==> src/rtl/gcm_pkg.sv <==
// Shared types and constants for the GCM GHASH engine.
// Vectors use GCM bit order: index 0 is the leftmost (most significant) bit.
package gcm_pkg;

  localparam int unsigned BLOCK_W = 128;
  localparam logic [0:BLOCK_W-1] GCM_R = 128'hE1 << 120;

  typedef enum logic [1:0] {
    CmdInit = 2'd0,
    CmdAad  = 2'd1,
    CmdCt   = 2'd2,
    CmdFin  = 2'd3
  } ghash_cmd_e;

  typedef enum logic [1:0] {
    StIdle = 2'd0,
    StMul  = 2'd1,
    StTag  = 2'd2
  } ghash_state_e;

  typedef enum logic {
    PhAad = 1'b0,
    PhCt  = 1'b1
  } ghash_phase_e;

  typedef struct packed {
    logic [0:BLOCK_W-1] h;
    logic [0:BLOCK_W-1] acc;
    logic [63:0]        aad_len;
    logic [63:0]        ct_len;
    ghash_phase_e       phase;
  } ghash_ctx_t;

  // Zero every byte at or beyond nbytes (nbytes already limited to 1..16).
  function automatic logic [0:BLOCK_W-1] mask_block(input logic [0:BLOCK_W-1] blk,
                                                    input logic [4:0] nbytes);
    logic [0:BLOCK_W-1] m;
    m = blk;
    for (int j = 0; j < BLOCK_W / 8; j++) begin
      if (5'(j) >= nbytes) m[8*j +: 8] = 8'h00;
    end
    return m;
  endfunction

endpackage

==> src/rtl/gcm_ghash_engine_if.sv <==
// Command/tag bus of the GHASH engine; o_err exists only when GCM_GHASH_ERR_EN is defined.
interface gcm_ghash_engine_if #(
  parameter int unsigned NUM_CH = 4
);
  import gcm_pkg::*;

  localparam int unsigned CH_W = (NUM_CH > 1) ? $clog2(NUM_CH) : 1;

  logic               i_valid;
  logic               o_ready;
  ghash_cmd_e         i_cmd;
  logic [CH_W-1:0]    i_ch;
  logic [0:BLOCK_W-1] i_data;
  logic [0:4]         i_nbytes;
  logic               o_tag_valid;
  logic [0:BLOCK_W-1] o_tag;
  logic [CH_W-1:0]    o_tag_ch;
`ifdef GCM_GHASH_ERR_EN
  logic               o_err;

  modport master (
    output i_valid, i_cmd, i_ch, i_data, i_nbytes,
    input  o_ready, o_tag_valid, o_tag, o_tag_ch, o_err
  );
  modport slave (
    input  i_valid, i_cmd, i_ch, i_data, i_nbytes,
    output o_ready, o_tag_valid, o_tag, o_tag_ch, o_err
  );
`else
  modport master (
    output i_valid, i_cmd, i_ch, i_data, i_nbytes,
    input  o_ready, o_tag_valid, o_tag, o_tag_ch
  );
  modport slave (
    input  i_valid, i_cmd, i_ch, i_data, i_nbytes,
    output o_ready, o_tag_valid, o_tag, o_tag_ch
  );
`endif

endinterface

==> src/rtl/gcm_gf128_digit_step.sv <==
// One digit of a GF(2^128) shift-and-add multiply: consumes DIGIT_W multiplier bits MSB-first.
module gcm_gf128_digit_step
  import gcm_pkg::*;
#(
  parameter int unsigned DIGIT_W = 8
) (
  input  logic [0:BLOCK_W-1] i_z,
  input  logic [0:BLOCK_W-1] i_v,
  input  logic [0:DIGIT_W-1] i_digit,
  output logic [0:BLOCK_W-1] o_z,
  output logic [0:BLOCK_W-1] o_v
);

  logic [0:BLOCK_W-1] w_z;
  logic [0:BLOCK_W-1] w_v;

  always_comb begin
    w_z = i_z;
    w_v = i_v;
    for (int i = 0; i < DIGIT_W; i++) begin
      if (i_digit[i]) w_z = w_z ^ w_v;
      w_v = (w_v >> 1) ^ (w_v[BLOCK_W-1] ? GCM_R : '0);
    end
  end

  assign o_z = w_z;
  assign o_v = w_v;

endmodule

==> src/rtl/gcm_ghash_engine.sv <==
// Multi-context GHASH/tag engine: digit-serial multiply-accumulate, length block and tag XOR.
// Define GCM_GHASH_ERR_EN to enable command-order/length checking and the o_err pulse.
module gcm_ghash_engine
  import gcm_pkg::*;
#(
  parameter int unsigned DIGIT_W = 8,
  parameter int unsigned NUM_CH  = 4
) (
  input logic               clk,
  input logic               rst,
  gcm_ghash_engine_if.slave bus
);

  localparam int unsigned CH_W  = (NUM_CH > 1) ? $clog2(NUM_CH) : 1;
  localparam int unsigned NMUL  = BLOCK_W / DIGIT_W;
  localparam int unsigned CNT_W = (NMUL > 1) ? $clog2(NMUL) : 1;

  ghash_state_e       r_state;
  ghash_state_e       w_state_next;
  ghash_ctx_t         r_ctx [NUM_CH];
  logic [CNT_W-1:0]   r_cnt;
  logic [CH_W-1:0]    r_ch;
  logic               r_fin;
  logic [0:BLOCK_W-1] r_z;
  logic [0:BLOCK_W-1] r_v;
  logic [0:BLOCK_W-1] r_x;
  logic [0:BLOCK_W-1] r_ek;
  logic [0:BLOCK_W-1] r_tag;
  logic [CH_W-1:0]    r_tag_ch;
  logic               r_tag_valid;

  logic               w_accept;
  logic               w_is_data;
  logic               w_drop;
  logic               w_last;
  logic [4:0]         w_nb_raw;
  logic [4:0]         w_nbytes;
  logic [63:0]        w_len_inc;
  logic [0:BLOCK_W-1] w_blk;
  logic [0:BLOCK_W-1] w_x;
  logic [0:BLOCK_W-1] w_z_next;
  logic [0:BLOCK_W-1] w_v_next;

  assign w_accept  = bus.i_valid && (r_state == StIdle);
  assign w_is_data = (bus.i_cmd == CmdAad) || (bus.i_cmd == CmdCt);
  assign w_nb_raw  = bus.i_nbytes;

`ifdef GCM_GHASH_ERR_EN
  logic [NUM_CH-1:0] r_partial;
  logic              r_err;
  logic              w_partial;

  assign w_nbytes  = w_nb_raw;
  assign w_partial = w_nb_raw < 5'd16;
  // A partial block is only legal as the last block of a phase; CT after AAD opens a new phase.
  assign w_drop = w_is_data &&
                  ((w_nb_raw == 5'd0) || (w_nb_raw > 5'd16) ||
                   ((bus.i_cmd == CmdAad) && (r_ctx[bus.i_ch].phase == PhCt)) ||
                   (w_partial && r_partial[bus.i_ch] &&
                    !((bus.i_cmd == CmdCt) && (r_ctx[bus.i_ch].phase == PhAad))));

  always_ff @(posedge clk) begin
    if (rst) begin
      r_partial <= '0;
      r_err     <= 1'b0;
    end else begin
      r_err <= w_accept && w_drop;
      if (w_accept && !w_drop) begin
        r_partial[bus.i_ch] <= w_is_data ? w_partial : 1'b0;
      end
    end
  end

  assign bus.o_err = r_err;
`else
  assign w_nbytes = ((w_nb_raw == 5'd0) || (w_nb_raw > 5'd16)) ? 5'd16 : w_nb_raw;
  assign w_drop   = 1'b0;
`endif

  assign w_len_inc = {56'd0, w_nbytes, 3'd0};
  assign w_blk     = mask_block(bus.i_data, w_nbytes);
  assign w_x       = (bus.i_cmd == CmdFin) ?
                     (r_ctx[bus.i_ch].acc ^ {r_ctx[bus.i_ch].aad_len, r_ctx[bus.i_ch].ct_len}) :
                     (r_ctx[bus.i_ch].acc ^ w_blk);
  assign w_last    = (r_cnt == CNT_W'(NMUL - 1));

  gcm_gf128_digit_step #(
    .DIGIT_W (DIGIT_W)
  ) u_step (
    .i_z     (r_z),
    .i_v     (r_v),
    .i_digit (r_x[0:DIGIT_W-1]),
    .o_z     (w_z_next),
    .o_v     (w_v_next)
  );

  always_comb begin
    w_state_next = r_state;
    unique case (r_state)
      StIdle: if (w_accept && !w_drop && (bus.i_cmd != CmdInit)) w_state_next = StMul;
      StMul:  if (w_last) w_state_next = r_fin ? StTag : StIdle;
      StTag:  w_state_next = StIdle;
      default: w_state_next = StIdle;
    endcase
  end

  always_ff @(posedge clk) begin
    if (rst) begin
      r_state     <= StIdle;
      r_cnt       <= '0;
      r_ch        <= '0;
      r_fin       <= 1'b0;
      r_z         <= '0;
      r_v         <= '0;
      r_x         <= '0;
      r_ek        <= '0;
      r_tag       <= '0;
      r_tag_ch    <= '0;
      r_tag_valid <= 1'b0;
      for (int c = 0; c < NUM_CH; c++) r_ctx[c] <= '0;
    end else begin
      r_state     <= w_state_next;
      r_tag_valid <= 1'b0;
      if (w_accept && !w_drop) begin
        r_ch  <= bus.i_ch;
        r_fin <= (bus.i_cmd == CmdFin);
        r_z   <= '0;
        r_v   <= r_ctx[bus.i_ch].h;
        r_x   <= w_x;
        r_ek  <= bus.i_data;
        r_cnt <= '0;
        unique case (bus.i_cmd)
          CmdInit: begin
            r_ctx[bus.i_ch].h       <= bus.i_data;
            r_ctx[bus.i_ch].acc     <= '0;
            r_ctx[bus.i_ch].aad_len <= '0;
            r_ctx[bus.i_ch].ct_len  <= '0;
            r_ctx[bus.i_ch].phase   <= PhAad;
          end
          CmdAad: r_ctx[bus.i_ch].aad_len <= r_ctx[bus.i_ch].aad_len + w_len_inc;
          CmdCt: begin
            r_ctx[bus.i_ch].ct_len <= r_ctx[bus.i_ch].ct_len + w_len_inc;
            r_ctx[bus.i_ch].phase  <= PhCt;
          end
          CmdFin: begin
            // Operand already captured in r_x, so the context can be wiped now.
            r_ctx[bus.i_ch].acc     <= '0;
            r_ctx[bus.i_ch].aad_len <= '0;
            r_ctx[bus.i_ch].ct_len  <= '0;
            r_ctx[bus.i_ch].phase   <= PhAad;
          end
          default: ;
        endcase
      end
      if (r_state == StMul) begin
        r_z   <= w_z_next;
        r_v   <= w_v_next;
        r_x   <= r_x << DIGIT_W;
        r_cnt <= r_cnt + CNT_W'(1);
        if (w_last && !r_fin) r_ctx[r_ch].acc <= w_z_next;
      end
      if (r_state == StTag) begin
        r_tag       <= r_z ^ r_ek;
        r_tag_ch    <= r_ch;
        r_tag_valid <= 1'b1;
      end
    end
  end

  assign bus.o_ready     = (r_state == StIdle);
  assign bus.o_tag_valid = r_tag_valid;
  assign bus.o_tag       = r_tag;
  assign bus.o_tag_ch    = r_tag_ch;

endmodule

==> src/flat_wrapper.sv <==
// flat-port wrapper written by rule: the top's interface ports become plain ports
module gcm_ghash_engine_flat import gcm_pkg::*;
#(
  parameter int unsigned DIGIT_W = 8,
  parameter int unsigned NUM_CH  = 4
)
  (clk, rst, bus_i_valid, bus_i_cmd, bus_i_ch, bus_i_data, bus_i_nbytes, bus_o_ready, bus_o_tag_valid, bus_o_tag, bus_o_tag_ch);
  gcm_ghash_engine_if #(.NUM_CH(NUM_CH)) bus_i ();
  input logic clk;
  input logic rst;
  input wire logic [$bits(bus_i.i_valid)-1:0] bus_i_valid;
  input wire logic [$bits(bus_i.i_cmd)-1:0] bus_i_cmd;
  input wire logic [$bits(bus_i.i_ch)-1:0] bus_i_ch;
  input wire logic [$bits(bus_i.i_data)-1:0] bus_i_data;
  input wire logic [$bits(bus_i.i_nbytes)-1:0] bus_i_nbytes;
  output wire logic [$bits(bus_i.o_ready)-1:0] bus_o_ready;
  output wire logic [$bits(bus_i.o_tag_valid)-1:0] bus_o_tag_valid;
  output wire logic [$bits(bus_i.o_tag)-1:0] bus_o_tag;
  output wire logic [$bits(bus_i.o_tag_ch)-1:0] bus_o_tag_ch;
  assign bus_i.i_valid = bus_i_valid;
  assign bus_i.i_cmd = bus_i_cmd;
  assign bus_i.i_ch = bus_i_ch;
  assign bus_i.i_data = bus_i_data;
  assign bus_i.i_nbytes = bus_i_nbytes;
  assign bus_o_ready = bus_i.o_ready;
  assign bus_o_tag_valid = bus_i.o_tag_valid;
  assign bus_o_tag = bus_i.o_tag;
  assign bus_o_tag_ch = bus_i.o_tag_ch;
  gcm_ghash_engine #(.DIGIT_W(DIGIT_W), .NUM_CH(NUM_CH)) u_core (.clk(clk), .rst(rst), .bus(bus_i));
endmodule
==> config.mk <==
export PLATFORM = asap7
export DESIGN_NAME = gcm_ghash_engine_flat
export DESIGN_NICKNAME = d
export VERILOG_FILES = /design/src/rtl/gcm_pkg.sv /design/src/rtl/gcm_ghash_engine_if.sv /design/src/rtl/gcm_gf128_digit_step.sv /design/src/rtl/gcm_ghash_engine.sv /design/src/flat_wrapper.sv
export SDC_FILE = /design/constraint.sdc
export NUM_CORES = 2
export LEC_CHECK = 0
export ABC_AREA = 1
export BUFFER_PORTS_ARGS = -buffer_cell BUFx2_ASAP7_75t_R
export CAP_MARGIN = 10
export CELL_PAD_IN_SITES_DETAIL_PLACEMENT = 0
export CELL_PAD_IN_SITES_GLOBAL_PLACEMENT = 1
export CORE_UTILIZATION = 52
export CORNER = BC
export CTS_BUF_LIST = BUFx4_ASAP7_75t_R
export DETAILED_ROUTE_END_ITERATION = 10
export PLACE_DENSITY = 0.81
export REMOVE_ABC_BUFFERS = 1
export SYNTH_ARGS = -nofsm -noshare
export SYNTH_HDL_FRONTEND = slang
export SYNTH_SLANG_ARGS = --single-unit
==> constraint.sdc <==
# times in ps, capacitances in fF
create_clock -name clk -period 350 [get_ports clk]
set_input_delay 17.5 -clock clk [delete_from_list [all_inputs] [get_ports clk]]
set_output_delay 17.5 -clock clk [all_outputs]
set_load 5 [all_outputs]
# After elaboration in Yosys (flattened, before gate mapping)
# Memories as Yosys holds them, arrays and structs flattened.
# Index checks and enable logic that the tools add are counted.
# word_totals
in_bits,140
word_cells,163
memories,1
register_bits,652
out_inout_bits,132
mem_bits_rw,1540
# classes
n_lt_le_gt_ge,17
mux,82
bitwise_logic,26
reduce_logical,14
add_sub_neg,3
n_eq_ne,8
# memory_table
memory,depth,width,read_ports,rd_ports_with_merged_regs,write_ports,line_no,text
u_core.r_ctx,4,385,1,0,4,gcm_ghash_engine.sv:20,ghash_ctx_t r_ctx [NUM_CH];
# ops
op,n
128-bit 2-to-1 mux,24
128-bit XOR,11
127-bit by 128-bit XOR with 128-bit output,8
385-bit 2-to-1 mux,2
385-bit OR reduction,2
64-bit 2-to-1 mux,4
64-bit by 8-bit adder with 64-bit output,2
8-bit 2-to-1 mux,16
4-bit by 5-bit >= comparator with 1-bit output (first input constant),8
1-bit 2-to-1 mux,25
3-bit by 5-bit >= comparator with 1-bit output (first input constant),4
5-bit 2-to-1 mux,3
1-bit by 5-bit >= comparator with 1-bit output (first input constant),2
2-bit by 5-bit >= comparator with 1-bit output (first input constant),2
2-bit 2-to-1 mux,5
4-bit 2-to-1 mux,2
1-bit OR,7
2-bit == test (second input constant),3
5-bit greater-than comparator (second input constant),1
5-bit zero test,1
4-bit by 1-bit adder with 4-bit output (second input constant),1
2-bit by 1-bit == test with 1-bit output (second input constant),2
4-bit == test (second input constant),1
2-bit zero test,2
8 further kinds,12

# Logic depth before layout (Yosys ltp)
# logic_depth
depth_word,17
depth_mapped,18
ltp_nobuf,16

# Cells and area by module
# From an unflattened synthesis, not the netlist that was laid out.
# hier_totals
hier_cells,14603
hier_area_um2,1805.281
# by_module_without_submodules
mod,instances,cells_each,area_per_inst_um2,seq_area_each_um2
gcm_ghash_engine,1,12062,1508.913,638.021
gcm_gf128_digit_step,1,2541,296.368,0.000

# Least setup slack after synthesis
# No wires, ideal clock.
# synth_path
path_kind,register -> register
startpoint,register u_core.r_state[0]
endpoint,memory u_core.r_ctx[3][6] (netlist name)
slack_ps,49.8
n_path_buf,5
setup_time_ps,15.1
period_less_slack_ps,300.2
t_arrival_ps,285.1
path_stages_with_launch,15
required_time_ps,334.9
cell_sequence,DFFHQNx1 > BUFx3 > INVx2 > NAND2x2 > NOR2x1 > AND3x1 > BUFx3 > AOI22x1 > BUFx3 > AND3x1 > BUFx2 > INVx1 > BUFx2 > NAND2x1 > OA21x2
# synth_lines
item,line_no,text
start: declaration,gcm_ghash_engine.sv:18,ghash_state_e r_state;
start signal: assignment,gcm_ghash_engine.sv:109,r_state <= StIdle;
start signal: assignment,gcm_ghash_engine.sv:122,r_state <= w_state_next;
end: declaration,gcm_ghash_engine.sv:20,

# Worst setup path in the final report
# layout_path
startpoint,register u_core.r_state[1]
endpoint,register u_core.r_ek[84] (netlist name)
# layout_between
elab_chain_cells,2
# layout_lines
item,line_no,text
2-bit zero test,gcm_ghash_engine.sv:44,assign w_accept = bus.i_valid && (r_state == StIdle);
1-bit logical AND,gcm_ghash_engine.sv:44,
end signal: assignment,gcm_ghash_engine.sv:130,r_ek <= bus.i_data;
end: declaration,gcm_ghash_engine.sv:27,logic [0:BLOCK_W-1] r_ek;
# Every way passes these cells.
# A chain may end at the register's enable or synchronous reset.

==> metrics.txt <==
failing checks=slew limit, setup timing; internal power=15.63 mW; slowest cell delay on critical path=55 ps; Synth Instances=approximately 15000; Post-synth ARST share=0; Ports=272; drt drc=0; GRT Max-Usage Layer=M2; Via density=8.276; M4 usage in global routing=0.04391; routed wl M3=25.64 mm; fillers=between 15000 and 20000; vias in the first global route=124689; first-pass GRT wire length=74.19 mm; synth unique cells=41; total wire length=51.68 mm; fin worst setup slack=-35.49 ps; CTS Root Cell=BUFx4; Nets=16050; Slew @ Worst Pin=339.6 ps; placed wire-length estimate=~35 mm; Worst Path Max Fanout=95; Core ar.=around 3400 um^2; clock share of power=0.341; Max VDD drop=~0.0040 V; crit path cell chain=AND2x2, AND3x4, BUFx2, BUFx6f, BUFx12f, AO22x1, BUFx2; synthesis-to-finish area growth=9.677%; first drt pass iteration count=6; Diodes inserted=0; CTS Buffer Depth=4; port bufs=271; clock skew=~12 ps; worst min path class=input pin to register; FF-to-FF End=u_core.r_ek[84]; Global Route M2 Usage=0.3614; critical path start-end classification=register to register; worst reg-to-reg path cell count=7; Initial Utilization=0.5222; Final Max Tran Viols=60; Critical Path AT=500 ps; combinational power share=0.198; most common cell after layout, fill and taps aside=DFFHQNx1; DR iter-0 viols=2994; synthesized flop and latch total=~2200; status=finished, violations left; DRT M2 WL=17.48 mm; post-route ant nets=0; largest net degree at the start of global routing=roughly 120; CTS sink cnt=around 2200; total power=~22 mW; Num CTS Buffers=379; crit end category=register; Worst path most repeated cell=BUFx2; DR WL M4=6.796 mm; drt wl/cell=3.069 um; synthesized cell area=1797 um^2; Leak=1263 nW; Peak Freq=2594 MHz; vias=139348; Setup-failing EPs final=roughly 110; sequential share of the synthesized area=0.3550; CTS tree=built; Crit-path slowest cell=DFFHQNx3; crit path launch=u_core.r_state[1]; hold slack=about 15 ps; switching power total=approximately 6.4 mW; fraction of layout instances using a drive strength above 1=0.3234; CTS H-tree lvls=5; worst skew pair latency=125 ps; Synth Warn #=1; Main synth FF type=DFFHQNx1; Worst EP required=~460 ps; Final Cycle Share=1.101; gpl congestion=around 0.61; RSZ-0062 raised after global routing=no; Power Dens Cells=11180 nW/um^2; Sw Share=0.2906; Overall Global Routing Usage=0.1608; fin crit period=385.5 ps; Slew Limit Headroom=-0.06138; CP Launch Type=register; endpoints failing hold=0; Rows=217; die width=60.79 um; max_cap viols=0; Post-Syn Area per Cell=0.1235 um^2; most frequent cells in the layout=DFFHQNx1 (2179), INVx1 (1955), NOR2x1 (1922); Clock Pin Slew Worst Setup and Hold Paths=14 ps; die height=slightly above 60 um; RR Startpoint=u_core.r_state[1]; total global routing overflow=0; grt M3 use=0.3411; Die ar.=3696 um^2; Sequential Power Share=0.460; Critical Path End=u_core.r_ek[84]; flop-to-flop setup slack=-35 ps
[repair_timing]
action | 4_1_cts | 5_1_grt
setup buffers | 0 | 12
hold endpoints to repair | 1292 | 0
setup endpoints to repair | 0 | 378
hold buffers | 1331 | 0
gates resized for setup | 0 | 20
[flip-flops by register name (all words and copies together) (netlist names)]
name / count
u_core.r_z: 128
u_core.r_ch: 2
u_core.bus.o_tag: 128
u_core.r_state: 2
u_core.r_x: 128
u_core.r_fin: 1
u_core.r_v: 128
u_core.bus.o_tag_valid: 1
u_core.r_cnt: 4
u_core.r_ctx: 1536
u_core.bus.o_tag_ch: 2
u_core.r_ek: 128
[metrics by stage]
step	cell area (um^2)	instances	setup TNS [ps]	util	worst slack (ps)
finish	1971	16838	-1230	0.5727	-35.49
global route	1971	16838	0	0.5727	0.1610
CTS	1968	16818	0	0.5716	3.471
detailed placement	1808	14831	-63090	0.5252	-88.28
global placement	1808	14831	-63769	0.5252	-87.12
floorplan	1704	13318	-5167370	-	-3741
[synth_stat cells (all sizes together) (5+ instances only)]
master  count  area share
AOI21     218       0.014
OAI21     388       0.025
NOR3       14      0.0014
NAND3      44      0.0043
AOI22      14      0.0011
INV      1979       0.048
XNOR2     131       0.012
OA211     146      0.0095
OA22       13      0.0011
AO32     1248       0.081
AND2      512       0.025
NOR2     1935       0.094
OAI22     190       0.015
BUF      1230       0.052
DFFHQN   2188        0.35
XOR2     1141        0.10
OR3         5     0.00024
OR4         7     0.00040
OA21      241       0.014
AO22      100      0.0073
NAND2     954       0.047
OR2        98      0.0048
AND4       12     0.00068
AO21     1472       0.072
AND3      266       0.013
[kinds of logic (layout without fill, tap and decap cells)]
group	Yosys count	in the layout	synth area share
and+or+nand+nor	3848	3848	0.1911
AOI/OAI and AO/OA	4031	4031	0.2401
xor gates and xnor gates	1272	1272	0.1135
buffers and inverters	3209	4846	0.1003
DFF	2188	2188	0.3550
[power groups by stage]
| stage | sequential, mW | clock (mW) | combinational [mW] |
|---|---|---|---|
| floorplan | 10.6 | 0 | 3.12 |
| global placement | 10.4 | 0 | 3.93 |
| detailed placement | 10.4 | 0 | 3.95 |
| CTS | 10.1 | 7.50 | 4.27 |
| global route | 10.2 | 7.86 | 4.48 |
| finish | 10.1 | 7.52 | 4.37 |
[critical path, delay by kind of cell (launching register included)]
family                 cells  cell delay, ps
AND/OR/NAND/NOR            2              39
AO/OA/AOI/OAI              1              50
buffers and inverters      4             102
flip-flops                 1              55
[layout make-up]
cell class	instances	area, um^2	area share
Clock inverter	100	6.167	0.003129
Tap cell	653	19.04	0.009659
Clock buffer	556	56.75	0.02879
Multi-Input combinational cell	9151	980.2	0.4972
Sequential cell	2188	638.3	0.3238
Inverter	1979	87.67	0.04447
Timing Repair Buffer	2211	183.2	0.09293
[routing by layer]
metal / share of wire / up-vias
M6: 0.000097 / 8
M1: - / 50787
M2: 0.34 / 76879
M4: 0.13 / 1224
M5: 0.034 / 19
M3: 0.50 / 10431
M7: 0.00043 / -
[worst min path at each step]
| stage | end | startpoint | cells past startpoint | slack (ps) |
|---|---|---|---|---|
| 5_1_grt | u_core.r_ek[126] | bus_i_data[1] | 10 | 3 |
| 3_3_place_gp | u_core.r_ctx[0][8] | u_core.r_ctx[0][8] | 1 | 33 |
| 3_5_place_dp | u_core.r_ctx[0][8] | u_core.r_ctx[0][8] | 1 | 33 |
| 6_report | u_core.r_fin | bus_i_cmd[1] | 7 | 15 |
| 4_1_cts | u_core.r_v[4] | bus_i_valid | 9 | 0.02 |
| 2_1_floorplan | u_core.r_v[0] | rst | 1 | 12 |
Note: power is estimated with default switching activity, not from simulation.
